The PDK used here is IHP SG13G2 with a modified .lib file: the timing, capacitance and power values were changed, while the .lef, .gds and wire RC files are unchanged. All results below are for the modified .lib, and differ from what the original PDK gives.

File: src/rtl/adder_pkg.sv
// Shared definitions for the chunk-serial adder: FSM state encoding.
package adder_pkg;

   typedef enum logic [1:0] {
      IDLE = 2'd0,
      ADD  = 2'd1,
      DONE = 2'd2
   } state_t;

endpackage

File: src/rtl/chunk_adder.sv
// Combinational CHUNK-bit ripple-carry adder used once per cycle by the
// serial adder. c_msb exposes the carry into the top bit so the caller can
// form signed overflow on the most significant chunk.
module chunk_adder #(
   parameter int CHUNK = 8
) (
   input  logic [CHUNK-1:0] a,
   input  logic [CHUNK-1:0] b,
   input  logic             ci,
   output logic [CHUNK-1:0] s,
   output logic             co,
   output logic             c_msb
);

   logic [CHUNK:0] w_c;

   // Ripple the carry bit by bit through the chunk.
   always_comb begin
      w_c    = '0;
      s      = '0;
      w_c[0] = ci;
      for (int i = 0; i < CHUNK; i++) begin
         s[i]     = a[i] ^ b[i] ^ w_c[i];
         w_c[i+1] = (a[i] & b[i]) | (a[i] & w_c[i]) | (b[i] & w_c[i]);
      end
   end

   assign co    = w_c[CHUNK];
   assign c_msb = w_c[CHUNK-1];

endmodule

File: src/rtl/chunk_serial_adder.sv
// Multi-cycle WIDTH-bit adder: adds CHUNK bits per clock, carrying between
// chunks in a 1-bit register. Valid/ready on both sides; one addition takes
// an accept cycle, NCHUNK add cycles and at least one DONE cycle.
module chunk_serial_adder
   import adder_pkg::*;
#(
   parameter int WIDTH = 32,
   parameter int CHUNK = 8
) (
   input  logic             clk,
   input  logic             rst_n,
   input  logic             in_valid,
   output logic             in_ready,
   input  logic [WIDTH-1:0] a,
   input  logic [WIDTH-1:0] b,
   input  logic             cin,
   output logic             out_valid,
   input  logic             out_ready,
   output logic [WIDTH-1:0] sum,
   output logic             cout,
   output logic             overflow
);

   localparam int NCHUNK = WIDTH / CHUNK;
   localparam int IDX_W  = (NCHUNK > 1) ? $clog2(NCHUNK) : 1;
   localparam logic [IDX_W-1:0] LAST_IDX = IDX_W'(NCHUNK - 1);

   // Reject illegal parameter combinations at elaboration.
   if (CHUNK < 1 || CHUNK > WIDTH || (WIDTH % CHUNK) != 0) begin : g_param_chk
      $error("chunk_serial_adder: WIDTH must be a positive multiple of CHUNK");
   end

   state_t             r_state;
   state_t             w_next;
   logic [WIDTH-1:0]   r_a;
   logic [WIDTH-1:0]   r_b;
   logic               r_carry;
   logic [IDX_W-1:0]   r_idx;
   logic [WIDTH-1:0]   r_sum;
   logic               r_cout;
   logic               r_ovf;

   logic [CHUNK-1:0]   w_a_chunk;
   logic [CHUNK-1:0]   w_b_chunk;
   logic [CHUNK-1:0]   w_s;
   logic               w_co;
   logic               w_c_msb;
   logic               w_last;

   // Select the operand chunk currently being added.
   assign w_a_chunk = r_a[r_idx*CHUNK +: CHUNK];
   assign w_b_chunk = r_b[r_idx*CHUNK +: CHUNK];
   assign w_last    = (r_idx == LAST_IDX);

   chunk_adder #(
      .CHUNK (CHUNK)
   ) u_chunk_adder (
      .a     (w_a_chunk),
      .b     (w_b_chunk),
      .ci    (r_carry),
      .s     (w_s),
      .co    (w_co),
      .c_msb (w_c_msb)
   );

   // FSM state register.
   always_ff @(posedge clk or negedge rst_n) begin
      if (!rst_n) begin
         r_state <= IDLE;
      end else begin
         r_state <= w_next;
      end
   end

   // Next-state logic: accept in IDLE, step through chunks, hold in DONE.
   always_comb begin
      w_next = r_state;
      case (r_state)
         IDLE: if (in_valid)  w_next = ADD;
         ADD:  if (w_last)    w_next = DONE;
         DONE: if (out_ready) w_next = IDLE;
         default:             w_next = IDLE;
      endcase
   end

   // Datapath: latch operands on accept, accumulate one chunk per ADD cycle,
   // capture carry/overflow from the most significant chunk. Nothing is
   // written in DONE so the result stays frozen under backpressure.
   always_ff @(posedge clk or negedge rst_n) begin
      if (!rst_n) begin
         r_a     <= '0;
         r_b     <= '0;
         r_carry <= 1'b0;
         r_idx   <= '0;
         r_sum   <= '0;
         r_cout  <= 1'b0;
         r_ovf   <= 1'b0;
      end else begin
         case (r_state)
            IDLE: begin
               if (in_valid) begin
                  r_a     <= a;
                  r_b     <= b;
                  r_carry <= cin;
                  r_idx   <= '0;
               end
            end
            ADD: begin
               r_sum[r_idx*CHUNK +: CHUNK] <= w_s;
               r_carry <= w_co;
               if (w_last) begin
                  // Index parks at zero so the operand mux never leaves range.
                  r_idx  <= '0;
                  r_cout <= w_co;
                  r_ovf  <= w_c_msb ^ w_co;
               end else begin
                  r_idx <= r_idx + 1'b1;
               end
            end
            default: begin
            end
         endcase
      end
   end

   assign in_ready  = (r_state == IDLE);
   assign out_valid = (r_state == DONE);
   assign sum       = r_sum;
   assign cout      = r_cout;
   assign overflow  = r_ovf;

endmodule

File: config.mk
export PLATFORM = ihp-sg13g2
export DESIGN_NAME = chunk_serial_adder
export DESIGN_NICKNAME = d
export VERILOG_FILES = /design/src/rtl/adder_pkg.sv /design/src/rtl/chunk_adder.sv /design/src/rtl/chunk_serial_adder.sv
export SDC_FILE = /design/constraint.sdc
export NUM_CORES = 1
export LEC_CHECK = 0
export ABC_AREA = 1
export ABC_CLOCK_PERIOD_IN_PS = 5030
export BUFFER_PORTS_ARGS = -buffer_cell sg13g2_buf_1
export CAP_MARGIN = 20
export CELL_PAD_IN_SITES_DETAIL_PLACEMENT = 1
export CELL_PAD_IN_SITES_GLOBAL_PLACEMENT = 1
export CORE_ASPECT_RATIO = 1.5
export CORE_MARGIN = 20
export CORE_UTILIZATION = 30
export CTS_BUF_LIST = sg13g2_buf_16
export DETAILED_ROUTE_END_ITERATION = 12
export GPL_TIMING_DRIVEN = 0
export LIB_FILES = /design/modified/sg13g2_stdcell_typ_1p20V_25C.lib
export PLACE_DENSITY_LB_ADDON = 0.12
export SYNTH_ARGS = -nofsm -noshare
export SYNTH_HDL_FRONTEND = slang
export SYNTH_SLANG_ARGS = --single-unit
export TNS_END_PERCENT = 50
File: constraint.sdc
create_clock -name clk -period 5.03 [get_ports clk]
set_input_delay 0.7545 -clock clk [delete_from_list [all_inputs] [get_ports clk]]
set_output_delay 0.7545 -clock clk [all_outputs]
set_load 0.02 [all_outputs]
File: ihp-sg13g2_excerpts/config.mk
# From ihp-sg13g2/config.mk (excerpt)
# The design's config.mk overrides what is set with ?=.
export DONT_USE_CELLS += \
sg13g2_lgcp_1 \
sg13g2_sighold \
sg13g2_slgcp_1 \
sg13g2_dfrbp_2
export IO_PLACER_V ?= Metal2
export IO_PLACER_H ?= Metal3
export MIN_ROUTING_LAYER    ?= Metal2
export MAX_ROUTING_LAYER    ?= Metal5
File: ihp-sg13g2_excerpts/tech.lef
# From ihp-sg13g2/lef/sg13g2_tech.lef (excerpt)
LAYER Metal2
  TYPE ROUTING ;
  DIRECTION VERTICAL ;
  PITCH 0.48 ;
  WIDTH 0.20 ;
END Metal2
LAYER Metal3
  TYPE ROUTING ;
  DIRECTION HORIZONTAL ;
  PITCH 0.42 ;
  WIDTH 0.20 ;
END Metal3
LAYER Metal4
  TYPE ROUTING ;
  DIRECTION VERTICAL ;
  PITCH 0.48 ;
  WIDTH 0.20 ;
END Metal4
LAYER Metal5
  TYPE ROUTING ;
  DIRECTION HORIZONTAL ;
  PITCH 0.42 ;
  WIDTH 0.20 ;
END Metal5
# From ihp-sg13g2/lef/sg13g2_stdcell.lef (excerpt)
SITE CoreSite
  CLASS CORE ;
  SIZE 0.48 BY 3.78 ;
END CoreSite
File: ihp-sg13g2_excerpts/setRC.tcl
# From ihp-sg13g2/setRC.tcl (excerpt)
# kohm/um and pF/um, for estimates until the routed wires are extracted.
set_layer_rc -layer Metal2 -resistance 2.53519E-03 -capacitance 1.69121E-04
set_layer_rc -layer Metal3 -resistance 1.54329E-03 -capacitance 1.82832E-04
set_layer_rc -layer Metal4 -resistance 6.31424E-04 -capacitance 1.66454E-04
set_layer_rc -layer Metal5 -resistance 6.84051E-04 -capacitance 8.57431E-05
set_wire_rc -signal -resistance 2.07259E-03 -capacitance 1.73072E-04
set_wire_rc -clock -resistance 2.48603E-03 -capacitance 1.44812E-04
File: ihp-sg13g2_excerpts/modified/cells.lib
/* modified .lib: these are not the original PDK's values */
/* Excerpt of the modified library that the flow read. It holds, for a selection of cell families,
   the type with the most instances after synthesis. It also covers part of the worst setup path
   after synthesis. Some of that path's arcs have their delay table, with only the index points near
   the path's slews and loads. The other tables are samples, cut to their first index points.
   Everything else is left out. */
/* /design/modified/sg13g2_stdcell_typ_1p20V_25C.lib (modified) */
library (sg13g2_stdcell_typ_1p20V_25C) {
  delay_model : table_lookup;
  capacitive_load_unit (1,pf);
  leakage_power_unit : "1pW";
  time_unit : "1ns";
  voltage_unit : "1V";
  nom_voltage : 1.2;
  power_lut_template (POWER_7x7ds1) {
    variable_1 : input_transition_time;
    variable_2 : total_output_net_capacitance;
  }
  lu_table_template (TIMING_DELAY_7x7ds1) {
    variable_1 : input_net_transition;
    variable_2 : total_output_net_capacitance;
  }
  power_lut_template (passive_POWER_7x1ds1) {
    variable_1 : input_transition_time;
  }
  cell (sg13g2_a21oi_1) {
    area : 9.072;
    pin (Y) {
      direction : "output";
      function : "!((A1*A2)+B1)";
      timing () {
        related_pin : "A1";
        timing_sense : negative_unate;
        timing_type : combinational;
        cell_fall (TIMING_DELAY_7x7ds1) {
          index_1 ("0.174, 0.3294");
          index_2 ("0.001, 0.0234");
          values ( \
            "0.132905, 0.326251", \
            "0.171551, 0.415781" \
          );
        }
      }
    }
    pin (A1) {
      direction : "input";
      capacitance : 0.00412907;
    }
    pin (A2) {
      direction : "input";
      capacitance : 0.0041778;
    }
    pin (B1) {
      direction : "input";
      capacitance : 0.00394326;
    }
  }
  cell (sg13g2_a22oi_1) {
    area : 10.8486;
    cell_leakage_power : 51.3801;
    pin (Y) {
      direction : "output";
      function : "!((A1*A2)+(B1*B2))";
    }
    pin (A1) {
      direction : "input";
      capacitance : 0.00425195;
    }
    pin (A2) {
      direction : "input";
      capacitance : 0.0042411;
    }
    pin (B1) {
      direction : "input";
      capacitance : 0.00416188;
    }
    pin (B2) {
      direction : "input";
      capacitance : 0.00413108;
    }
  }
  cell (sg13g2_and2_1) {
    area : 9.072;
    cell_leakage_power : 71.5572;
    pin (X) {
      direction : "output";
      function : "(A*B)";
      timing () {
        related_pin : "A";
        timing_sense : positive_unate;
        timing_type : combinational;
        cell_rise (TIMING_DELAY_7x7ds1) {
          index_1 ("0.0186, 0.0966");
          index_2 ("0.001, 0.0234");
          values ( \
            "0.078894, 0.160748", \
            "0.1172, 0.200212" \
          );
        }
      }
    }
    pin (A) {
      direction : "input";
      capacitance : 0.00282224;
    }
    pin (B) {
      direction : "input";
      capacitance : 0.00281509;
    }
  }
  cell (sg13g2_buf_1) {
    area : 7.2576;
    cell_leakage_power : 71.7061;
    pin (X) {
      direction : "output";
      function : "A";
    }
    pin (A) {
      direction : "input";
      capacitance : 0.00314611;
    }
  }
  cell (sg13g2_buf_8) {
    area : 23.5872;
    pin (X) {
      direction : "output";
      function : "A";
      timing () {
        related_pin : "A";
        timing_sense : positive_unate;
        timing_type : combinational;
        cell_fall (TIMING_DELAY_7x7ds1) {
          index_1 ("0.0186, 0.0966");
          index_2 ("0.001, 0.1872, 0.312");
          values ( \
            "0.064932, 0.132442, 0.169231", \
            "0.103204, 0.17196, 0.208811" \
          );
        }
      }
    }
    pin (A) {
      direction : "input";
      capacitance : 0.0119064;
    }
  }
  cell (sg13g2_dfrbpq_1) {
    area : 48.9888;
    cell_leakage_power : 352.256;
    pin (Q) {
      direction : "output";
      function : "IQ";
      timing () {
        related_pin : "CLK";
        timing_sense : non_unate;
        timing_type : rising_edge;
        cell_fall (TIMING_DELAY_7x7ds1) {
          index_1 ("0.0186, 0.0966, 0.174");
          index_2 ("0.001, 0.0234, 0.039");
          values ( \
            "0.157371, 0.2133, 0.248606", \
            "0.195732, 0.25179, 0.287235", \
            "0.221521, 0.277549, 0.312955" \
          );
        }
      }
    }
    pin (CLK) {
      direction : "input";
      capacitance : 0.00360058;
      internal_power () {
        rise_power (passive_POWER_7x1ds1) {
          index_1 ("0.0186, 0.0966");
          values ( \
            "0.0125934, 0.012153" \
          );
        }
      }
    }
    pin (D) {
      direction : "input";
      capacitance : 0.00184551;
    }
    pin (RESET_B) {
      direction : "input";
      capacitance : 0.00661266;
    }
    ff (IQ,IQN) {
      clear : "RESET_B'";
      clocked_on : "CLK";
      next_state : "D";
    }
  }
  cell (sg13g2_inv_1) {
    area : 5.4432;
    cell_leakage_power : 32.7617;
    pin (Y) {
      direction : "output";
      function : "!(A)";
      timing () {
        related_pin : "A";
        timing_sense : negative_unate;
        timing_type : combinational;
        cell_rise (TIMING_DELAY_7x7ds1) {
          index_1 ("0.0186, 0.0966");
          index_2 ("0.001, 0.0234");
          values ( \
            "0.0185082, 0.0764072", \
            "0.0358501, 0.114641" \
          );
        }
      }
    }
    pin (A) {
      direction : "input";
      capacitance : 0.00378503;
    }
  }
  cell (sg13g2_mux2_1) {
    area : 18.144;
    cell_leakage_power : 157.657;
    pin (X) {
      direction : "output";
      function : "(!S*A0)+(S*A1)";
      timing () {
        related_pin : "A0";
        timing_sense : positive_unate;
        timing_type : combinational;
        cell_rise (TIMING_DELAY_7x7ds1) {
          index_1 ("0.0186, 0.0966");
          index_2 ("0.001, 0.0234, 0.039");
          values ( \
            "0.080873, 0.153164, 0.198604", \
            "0.117227, 0.189858, 0.235397" \
          );
        }
      }
      internal_power () {
        related_pin : "S";
        rise_power (POWER_7x7ds1) {
          index_1 ("0.0186, 0.0966, 0.174");
          index_2 ("0.001, 0.0234");
          values ( \
            "0.00934907, 0.00974109", \
            "0.00925499, 0.00962713", \
            "0.00922286, 0.00952207" \
          );
        }
      }
    }
    pin (A0) {
      direction : "input";
      capacitance : 0.00394838;
    }
    pin (A1) {
      direction : "input";
      capacitance : 0.00409615;
    }
    pin (S) {
      direction : "input";
      capacitance : 0.00717144;
    }
  }
  cell (sg13g2_nand2_1) {
    area : 7.2576;
    cell_leakage_power : 44.6851;
    pin (Y) {
      direction : "output";
      function : "!(A*B)";
      timing () {
        related_pin : "A";
        timing_sense : negative_unate;
        timing_type : combinational;
        cell_rise (TIMING_DELAY_7x7ds1) {
          index_1 ("0.0186, 0.0966, 0.174");
          index_2 ("0.001, 0.0234");
          values ( \
            "0.0338498, 0.129422", \
            "0.0651213, 0.192974", \
            "0.0807272, 0.243329" \
          );
        }
      }
    }
    pin (A) {
      direction : "input";
      capacitance : 0.00369399;
    }
    pin (B) {
      direction : "input";
      capacitance : 0.00381199;
    }
  }
  cell (sg13g2_nor2_1) {
    area : 7.2576;
    cell_leakage_power : 63.8511;
    pin (Y) {
      direction : "output";
      function : "!(A+B)";
      internal_power () {
        related_pin : "B";
        rise_power (POWER_7x7ds1) {
          index_1 ("0.0186, 0.0966, 0.174");
          index_2 ("0.001, 0.0234");
          values ( \
            "0.00218997, 0.00259958", \
            "0.00210819, 0.00235125", \
            "0.00225926, 0.00232957" \
          );
        }
      }
    }
    pin (A) {
      direction : "input";
      capacitance : 0.00304068;
    }
    pin (B) {
      direction : "input";
      capacitance : 0.00291906;
    }
  }
  cell (sg13g2_nor2b_2) {
    area : 12.7008;
    pin (Y) {
      direction : "output";
      function : "!(A+!B_N)";
      timing () {
        related_pin : "A";
        timing_sense : negative_unate;
        timing_type : combinational;
        cell_rise (TIMING_DELAY_7x7ds1) {
          index_1 ("0.0186, 0.0966");
          index_2 ("0.001, 0.0468, 0.078");
          values ( \
            "0.0384024, 0.208648, 0.321365", \
            "0.0641316, 0.252804, 0.365696" \
          );
        }
      }
    }
    pin (A) {
      direction : "input";
      capacitance : 0.00567165;
    }
    pin (B_N) {
      direction : "input";
      capacitance : 0.00268047;
    }
  }
  cell (sg13g2_nor3_1) {
    area : 9.072;
    pin (Y) {
      direction : "output";
      function : "!(A+B+C)";
      timing () {
        related_pin : "B";
        timing_sense : negative_unate;
        timing_type : combinational;
        cell_rise (TIMING_DELAY_7x7ds1) {
          index_1 ("0.0186, 0.0966");
          index_2 ("0.001, 0.0234, 0.039");
          values ( \
            "0.089161, 0.337706, 0.508661", \
            "0.120604, 0.373617, 0.545033" \
          );
        }
      }
    }
    pin (A) {
      direction : "input";
      capacitance : 0.00301098;
    }
    pin (B) {
      direction : "input";
      capacitance : 0.00302226;
    }
    pin (C) {
      direction : "input";
      capacitance : 0.00289876;
    }
  }
  cell (sg13g2_o21ai_1) {
    area : 9.072;
    cell_leakage_power : 67.1192;
    pin (Y) {
      direction : "output";
      function : "!((A1+A2)*B1)";
      timing () {
        related_pin : "A1";
        timing_sense : negative_unate;
        timing_type : combinational;
        cell_rise (TIMING_DELAY_7x7ds1) {
          index_1 ("0.0186, 0.0966, 0.174");
          index_2 ("0.001, 0.0234");
          values ( \
            "0.062831, 0.210209", \
            "0.0896274, 0.24067", \
            "0.107051, 0.266739" \
          );
        }
      }
    }
    pin (A1) {
      direction : "input";
      capacitance : 0.00475389;
    }
    pin (A2) {
      direction : "input";
      capacitance : 0.00471025;
    }
    pin (B1) {
      direction : "input";
      capacitance : 0.00452558;
    }
  }
  cell (sg13g2_xnor2_1) {
    area : 14.5152;
    cell_leakage_power : 116.86;
    pin (Y) {
      direction : "output";
      function : "!(A^B)";
      timing () {
        related_pin : "B";
        timing_sense : non_unate;
        timing_type : combinational;
        cell_rise (TIMING_DELAY_7x7ds1) {
          index_1 ("0.0186, 0.0966");
          index_2 ("0.001, 0.0234");
          values ( \
            "0.0603392, 0.230669", \
            "0.096562, 0.276765" \
          );
        }
      }
    }
    pin (A) {
      direction : "input";
      capacitance : 0.00787051;
    }
    pin (B) {
      direction : "input";
      capacitance : 0.00712363;
    }
  }
}
Results with the modified .lib:
* Word level (Yosys, flattened, before mapping)
Cells that the tools add are included.
** Storage, ports and cells
- Flip-flop bits (word level) :: 103
- Input bits :: 69
- Output and inout bits :: 36
** Operators by class
- $add $sub $neg :: 2
- Equality and inequality tests :: 6
- Shifts and indexed selects :: 4
- Muxes and demuxes :: 10
- Bitwise logic cells :: 57
- Reductions and logical operators :: 6
** Operators with widths (count)
- indexed part select 32 x 6 -> 8 bit :: 2
- negator 5 -> 34 bit :: 1
- variable shift 8 x 34 -> 32 bit, first input constant :: 1
- indexed part select 8 x 34 -> 32 bit :: 1
- bitwise mux 32 bit :: 1
- bitwise AND 1 bit :: 24
- bitwise XOR 1 bit :: 17
- bitwise OR 1 bit :: 16
- 2-to-1 mux 2 bit :: 5
- one-hot mux 2 bit (3 select lines) :: 1
- AND reduction 2 bit :: 3
- == test 2 bit, second input constant :: 2
- inequality test 2 bit, second input constant :: 2
- one-hot mux 2 bit (2 select lines) :: 1
- AND reduction 3 bit :: 1
- adder 2 x 1 -> 2 bit, second input constant :: 1
- == test 2 x 1 -> 1 bit, second input constant :: 1
- logical NOT 2 bit :: 1
- inequality test 2 x 1 -> 1 bit, second input constant :: 1
- one-hot mux 1 bit (2 select lines) :: 1
- nonzero test 2 bit :: 1
- 2-to-1 mux 1 bit :: 1

* Longest topological paths before layout
- Depth in word-level cells :: 26
- Depth in mapped cells :: 22
- Depth with buffers taken out :: 21

* Hierarchy
Synthesis repeated with hierarchy kept, for this count alone.
** Unflattened totals
- Cell total of the unflattened synthesis :: 406
- Area, all modules :: 8434.0 um^2
** Modules (own cells, without submodules)
- chunk_serial_adder :: times used 1, cells an instance 349, area each 7877.1 um^2, seq. area each 5045.8 um^2
- chunk_adder :: times used 1, cells an instance 57, area each 556.9 um^2, seq. area each 0.0 um^2

* Worst setup path after synthesis
Ideal clock, no wire load.
- Path kind :: register to register
- Start point :: register r_idx[0]
- End point :: register r_sum[14] (netlist: sum[14])
- Library setup time :: 151 ps
- Data arrival time :: 2246 ps
- Required time :: 4879 ps
- Path slack :: 2633 ps
- Stages on the path, launching flop included :: 22
- Path buffers :: 1
- Clock period less this slack :: 2397 ps
- Cells stage by stage :: dfrbpq_1 > buf_8 > inv_1 > nor2_1 > nor2_1 > nor2b_1 > nor3_1 > nor2b_2 > nor3_2 > nor2b_2 > nor2_1 > nor2_2 > nor3_2 > nor2_1 > nor2b_2 > nor2_1 > nor2b_2 > nor2_2 > nor2b_2 > nor2_2 > xnor2_1 > a21oi_1
** On the way
- Word-level cells in the longest chain between the ends :: 25
- Elaborated cells on any way between the ends :: 57
- Classes of those cells :: 1 x add/sub; 4 x shift; 1 x mux; 51 x bitwise
** Ends and longest elaborated chain
- start, declared :: RTL line chunk_serial_adder.sv:38 : logic [IDX_W-1:0] r_idx;
- start signal, assigned :: RTL line chunk_serial_adder.sv:117 : r_idx <= r_idx + 1'b1;
- indexed part select 32 x 6 -> 8 bit (on tied branches) :: RTL line chunk_serial_adder.sv:51, chunk_serial_adder.sv:52
- bitwise AND 1 bit :: RTL line chunk_adder.sv:24 : w_c[i+1] = (a[i] & b[i]) | (a[i] & w_c[i]) | (b[i] & w_c[i]);
- bitwise OR 1 bit (2 in series) :: RTL line chunk_adder.sv:24
- bitwise AND 1 bit :: RTL line chunk_adder.sv:24
- bitwise OR 1 bit (2 in series) :: RTL line chunk_adder.sv:24
- bitwise AND 1 bit :: RTL line chunk_adder.sv:24
- bitwise OR 1 bit (2 in series) :: RTL line chunk_adder.sv:24
- bitwise AND 1 bit :: RTL line chunk_adder.sv:24
- (+3 left out)
- bitwise OR 1 bit (2 in series) :: RTL line chunk_adder.sv:24
- bitwise AND 1 bit :: RTL line chunk_adder.sv:24
- bitwise OR 1 bit (2 in series) :: RTL line chunk_adder.sv:24
- bitwise AND 1 bit :: RTL line chunk_adder.sv:24
- bitwise OR 1 bit (2 in series) :: RTL line chunk_adder.sv:24
- bitwise XOR 1 bit :: RTL line chunk_adder.sv:23 : s[i] = a[i] ^ b[i] ^ w_c[i];
- indexed part select 8 x 34 -> 32 bit :: RTL line chunk_serial_adder.sv:109 : r_sum[r_idx*CHUNK +: CHUNK] <= w_s;
- bitwise mux 32 bit * :: RTL line chunk_serial_adder.sv:109
- end signal, assigned by index :: RTL line chunk_serial_adder.sv:109
- end, declared :: RTL line chunk_serial_adder.sv:39 : logic [WIDTH-1:0] r_sum;
Mark *: on every way between the ends. The rest lies on a longest branch, timed or not.
A chain may end at the register's enable or synchronous reset.

* Worst setup path in the final report
- Start point :: register r_idx[1]
- End point :: register r_sum[14] (netlist: sum[14])
The elaborated chain is that of the path after synthesis.

* The excerpt's cells in the synthesized netlist
** Instances and area
- dfrbpq_1 :: count 103, total area 5045.8 um^2
- mux2_1 :: count 62, total area 1124.9 um^2
- nor2_1 :: count 55, total area 399.2 um^2
- nand2_1 :: count 34, total area 246.8 um^2
- inv_1 :: count 29, total area 157.9 um^2
- o21ai_1 :: count 28, total area 254.0 um^2
- a22oi_1 :: count 18, total area 195.3 um^2
- a21oi_1 :: count 18, total area 163.3 um^2
- buf_1 :: count 16, total area 116.1 um^2
- nor2b_2 :: count 12, total area 152.4 um^2
- and2_1 :: count 9, total area 81.6 um^2
- nor3_1 :: count 7, total area 63.5 um^2
- xnor2_1 :: count 5, total area 72.6 um^2
- buf_8 :: count 1, total area 23.6 um^2
- types not in the excerpt (8) :: count 29, total area 348.4 um^2
- total :: count 426, total area 8445.4 um^2

* Slew, load and delay along the worst setup path after synthesis
Ideal clock, no wire load.
** Launch
- Path kind :: register to register
- Clock arrival at the launching flip-flop :: 0.0000 ns
** Arc by arc
- dfrbpq_1 :: timing arc CLK -> Q, edge in and out rise -> fall, slew at the input 0.0000 ns, load 0.0117 pF, cell delay 0.1749 ns, output arrival 0.1749 ns
- buf_8 :: timing arc A -> X, edge in and out fall -> fall, slew at the input 0.0461 ns, load 0.0366 pF, cell delay 0.0914 ns, output arrival 0.2664 ns
- inv_1 :: timing arc A -> Y, edge in and out fall -> rise, slew at the input 0.0309 ns, load 0.0118 pF, cell delay 0.0507 ns, output arrival 0.3171 ns
- nor2_1 :: timing arc A -> Y, edge in and out rise -> fall, slew at the input 0.0515 ns, load 0.0028 pF, cell delay 0.0515 ns, output arrival 0.3685 ns
- nor2_1 :: timing arc B -> Y, edge in and out fall -> rise, slew at the input 0.0330 ns, load 0.0030 pF, cell delay 0.0646 ns, output arrival 0.4331 ns
- nor2b_1 :: timing arc A -> Y, edge in and out rise -> fall, slew at the input 0.0578 ns, load 0.0061 pF, cell delay 0.0590 ns, output arrival 0.4921 ns
- nor3_1 :: timing arc B -> Y, edge in and out fall -> rise, slew at the input 0.0426 ns, load 0.0088 pF, cell delay 0.1863 ns, output arrival 0.6784 ns
- nor2b_2 :: timing arc A -> Y, edge in and out rise -> fall, slew at the input 0.1892 ns, load 0.0082 pF, cell delay 0.0854 ns, output arrival 0.7638 ns
- nor3_2 :: timing arc C -> Y, edge in and out fall -> rise, slew at the input 0.0615 ns, load 0.0088 pF, cell delay 0.1189 ns, output arrival 0.8827 ns
- nor2b_2 :: timing arc A -> Y, edge in and out rise -> fall, slew at the input 0.1212 ns, load 0.0082 pF, cell delay 0.0711 ns, output arrival 0.9538 ns
- nor2_1 :: timing arc B -> Y, edge in and out fall -> rise, slew at the input 0.0486 ns, load 0.0058 pF, cell delay 0.0917 ns, output arrival 1.0455 ns
- nor2_2 :: timing arc B -> Y, edge in and out rise -> fall, slew at the input 0.0884 ns, load 0.0117 pF, cell delay 0.0734 ns, output arrival 1.1189 ns
- nor3_2 :: timing arc B -> Y, edge in and out fall -> rise, slew at the input 0.0619 ns, load 0.0087 pF, cell delay 0.1417 ns, output arrival 1.2605 ns
- nor2_1 :: timing arc B -> Y, edge in and out rise -> fall, slew at the input 0.1181 ns, load 0.0055 pF, cell delay 0.0788 ns, output arrival 1.3394 ns
- nor2b_2 :: timing arc A -> Y, edge in and out fall -> rise, slew at the input 0.0537 ns, load 0.0118 pF, cell delay 0.0919 ns, output arrival 1.4313 ns
- nor2_1 :: timing arc A -> Y, edge in and out rise -> fall, slew at the input 0.0893 ns, load 0.0055 pF, cell delay 0.0788 ns, output arrival 1.5101 ns
- nor2b_2 :: timing arc A -> Y, edge in and out fall -> rise, slew at the input 0.0517 ns, load 0.0145 pF, cell delay 0.1018 ns, output arrival 1.6119 ns
- nor2_2 :: timing arc A -> Y, edge in and out rise -> fall, slew at the input 0.1023 ns, load 0.0055 pF, cell delay 0.0735 ns, output arrival 1.6855 ns
- nor2b_2 :: timing arc A -> Y, edge in and out fall -> rise, slew at the input 0.0447 ns, load 0.0230 pF, cell delay 0.1316 ns, output arrival 1.8170 ns
- nor2_2 :: timing arc B -> Y, edge in and out rise -> fall, slew at the input 0.1424 ns, load 0.0071 pF, cell delay 0.0753 ns, output arrival 1.8923 ns
- xnor2_1 :: timing arc B -> Y, edge in and out fall -> rise, slew at the input 0.0560 ns, load 0.0164 pF, cell delay 0.1978 ns, output arrival 2.0901 ns
- a21oi_1 :: timing arc A1 -> Y, edge in and out rise -> fall, slew at the input 0.2332 ns, load 0.0019 pF, cell delay 0.1558 ns, output arrival 2.2459 ns
** End of the path
- Data arrival time :: 2.2459 ns
- Required time :: 4.8790 ns
- Path slack :: 2.6332 ns

Results with the modified .lib:
==> impl_metrics.json <==
{
  "postCtsSetupRepairBufs": 0,
  "die_area_um2": 43500,
  "syn_area_um2": 8450,
  "die_x_um": 177,
  "arrival_ns": 3.33,
  "placed_cell_area_um2": 9450,
  "slew_headroom_pct": 81.6,
  "synth.distinct_cells": 22,
  "cts.htree.levels": 4,
  "grt_max_degree": 17,
  "r2r-start": "r_idx[1]",
  "grt_util_metal4_pct": 0,
  "violations": "max-fanout violations",
  "post_cts_resized": 0,
  "grtUsagemetal3_pct": 10.1,
  "core_um2": 27400,
  "max_freq_ghz": 0.310,
  "drv_fanout": 1,
  "synth.avg_cell_area_um2": 19.8,
  "gp_congestion": 0.523,
  "synth_area_leader_cell": "dfrbpq_1",
  "drive_above_1_share_pct": 8.14,
  "min_path_type": "flop to flop",
  "grt_pass1_vias": 4035,
  "finClkSkew_ns": 0.0110,
  "fillCellCount": 1894,
  "nWellTaps": 0,
  "grt_first_pass_wirelength_um": 30900,
  "critPathMaxFanout": 8,
  "nets": 652,
  "status": "finished with violations",
  "cp-endpoint": "sum[14]",
  "clock_latency_ns": 0.26,
  "hpwl_um": 16900,
  "path_class": "flop to flop",
  "cp-end-kind": "flop",
  "synth.top_cell.area_share_pct": 59.7,
  "fin_area_um2": 10300,
  "syn-instance-count": 426,
  "port_buffers": 104,
  "ys_ff_latch": 103,
  "wl_per_cell_um": 35.0,
  "worstReg2RegEnd": "sum[14]",
  "die_h_um": 246,
  "rsz0062_at_grt": "false",
  "slew_viol_final": 0,
  "cts.sinks": 103,
  "regArea_um2": 5050,
  "dr.pass1.iters": 4,
  "reg2regPathDepth": 18,
  "numCtsBuffers": 17,
  "cp.required_ns": 5.13,
  "routed_wl_um": 20600,
  "tns_ns": 0,
  "cts_tree": "built",
  "crit_start": "r_idx[1]",
  "clk_path_buf_depth": 2,
  "area_growth_pct": 21.6,
  "metal2_usage_pct": 17.2,
  "synth_warnings": 1,
  "io_pins": 105,
  "multiInputGateArea_um2": 3090,
  "root_buffer": "buf_16",
  "syn_nets": 495,
  "grt_usage_pct": 6.64,
  "hold_buffers": 0,
  "setup_viol": 0,
  "start_kind": "flop",
  "rrSetupSlack_ns": 1.80,
  "final.min_clock_period_ns": 3.23,
  "antenna_cells": 0,
  "finalCritPeriodShare_pct": 64.2,
  "initial_utilization_pct": 30.8,
  "vias": 3551,
  "row_count": 53,
  "drc_errors": 0,
  "overflow": 0,
  "clk_pin_slew_worst_paths_ns": 0.03,
  "top_usage_layer": "Metal2",
  "synth.area.top_cells": "dfrbpq_1 (60%), mux2_1 (13%), nor2_1 (4.7%)",
  "drtAntennaViolNets": 0,
  "drt_iter0_markers": 138,
  "fin_ws_ns": 1.80,
  "antenna_found_initial": 0,
  "dp_slack_ns": 1.71,
  "hold_viol_final": 0,
  "worst_pin_slew_ns": 0.461,
  "holdPathStages": 2,
  "cap_viol_max_count": 0,
  "viasPerCell": 6.02,
  "ys_seq_area_share_pct": 59.7
}
==> area by class of cell <==
class                   count  area share, %
inverters                  31           1.68
plain buffers              17           1.36
clock inverters             9          0.477
multi-input cells         275           30.1
clock buffers              17           7.51
repair buffers            138           9.75
flip-flops and latches    103           49.1
==> kinds of logic (layout without fill, tap and decap cells) <==
| kind of cell | count (synthesis) | after routing | share of synthesized area [%] |
|---|---|---|---|
| xor gates and xnor gates | 7 | 7 | 1.20 |
| and+or+nand+nor | 142 | 142 | 14.8 |
| buffers and inverters | 48 | 212 | 3.70 |
| muxes | 62 | 62 | 13.3 |
| DFF | 103 | 103 | 59.7 |
| AOI/OAI and AO/OA | 64 | 64 | 7.25 |
==> metrics by stage <==
step	hold slack (ns)	cells	util (%)
6_report	0.310	590	37.5
5_1_grt	0.334	590	37.5
4_1_cts	0.314	590	37.5
3_5_place_dp	0.305	564	34.5
3_3_place_gp	0.304	530	33.6
2_1_floorplan	0.287	426	-
==> worst max-delay path, cell delays in order, from the launching register on <==
cell	delay [ns]
dfrbpq_1	0.24
inv_2	0.08
nand2_2	0.17
inv_1	0.09
buf_1	0.15
buf_1	0.25
nand2_1	0.11
nand4_1	0.35
nor2b_2	0.23
nor3_2	0.13
nor2_1	0.09
nor2b_2	0.12
nor2_1	0.09
nor2b_2	0.11
nor2_2	0.08
nor2b_2	0.16
nor2_2	0.09
xnor2_1	0.31
a21oi_1	0.22
==> per-layer routing <==
layer	vias to the layer above	routed length, um
Metal1	1843	-
Metal2	1685	11700
Metal3	19	8830
Metal4	4	112
Metal5	-	8
==> cells in the mapped netlist, drive strengths merged <==
library cell,count
nand2,35
nor3,15
o21ai,28
buf,17
dfrbpq,103
xnor2,5
nor2b,17
inv,31
mux2,62
a22oi,18
nand3,1
nor2,62
a21oi,18
xor2,2
nand4,3
and2,9
==> placed cells by master, fill, tap and decap left out <==
| cell | synthesis | routed |
|---|---|---|
| buf_1 | 16 | 154 |
| dfrbpq_1 | 103 | 103 |
| mux2_1 | 62 | 62 |
| nor2_1 | 55 | 55 |
| inv_1 | 29 | 38 |
| nand2_1 | 34 | 34 |
| o21ai_1 | 28 | 28 |
| a21oi_1 | 18 | 18 |
| a22oi_1 | 18 | 18 |
| buf_16 | 0 | 17 |
| nor2b_2 | 12 | 12 |
| and2_1 | 9 | 9 |
| nor3_2 | 8 | 8 |
| nor2_2 | 7 | 7 |
| nor3_1 | 7 | 7 |
| nor2b_1 | 5 | 5 |
| xnor2_1 | 5 | 5 |
| nand4_1 | 3 | 3 |
| inv_2 | 2 | 2 |
| xor2_1 | 2 | 2 |
| buf_8 | 1 | 1 |
| nand2_2 | 1 | 1 |
| nand3_1 | 1 | 1 |
==> worst min-delay path by stage <==
stage,start,end
floorplan,r_a[24],r_a[24]
global placement,r_b[24],r_b[24]
detailed placement,r_b[24],r_b[24]
CTS,r_b[24],r_b[24]
global route,r_b[16],r_b[16]
finish,r_a[24],r_a[24]
==> registers in the layout, summed over array words and instances, names as in the netlist <==
register and cells:
r_carry 1, r_a 32, cout 1, r_state 2, r_b 32, sum 32
overflow 1, r_idx 2
Power is left out: the tool's default activity adds up to more than one toggle a clock period on the data nets, which glitch-free logic cannot reach.
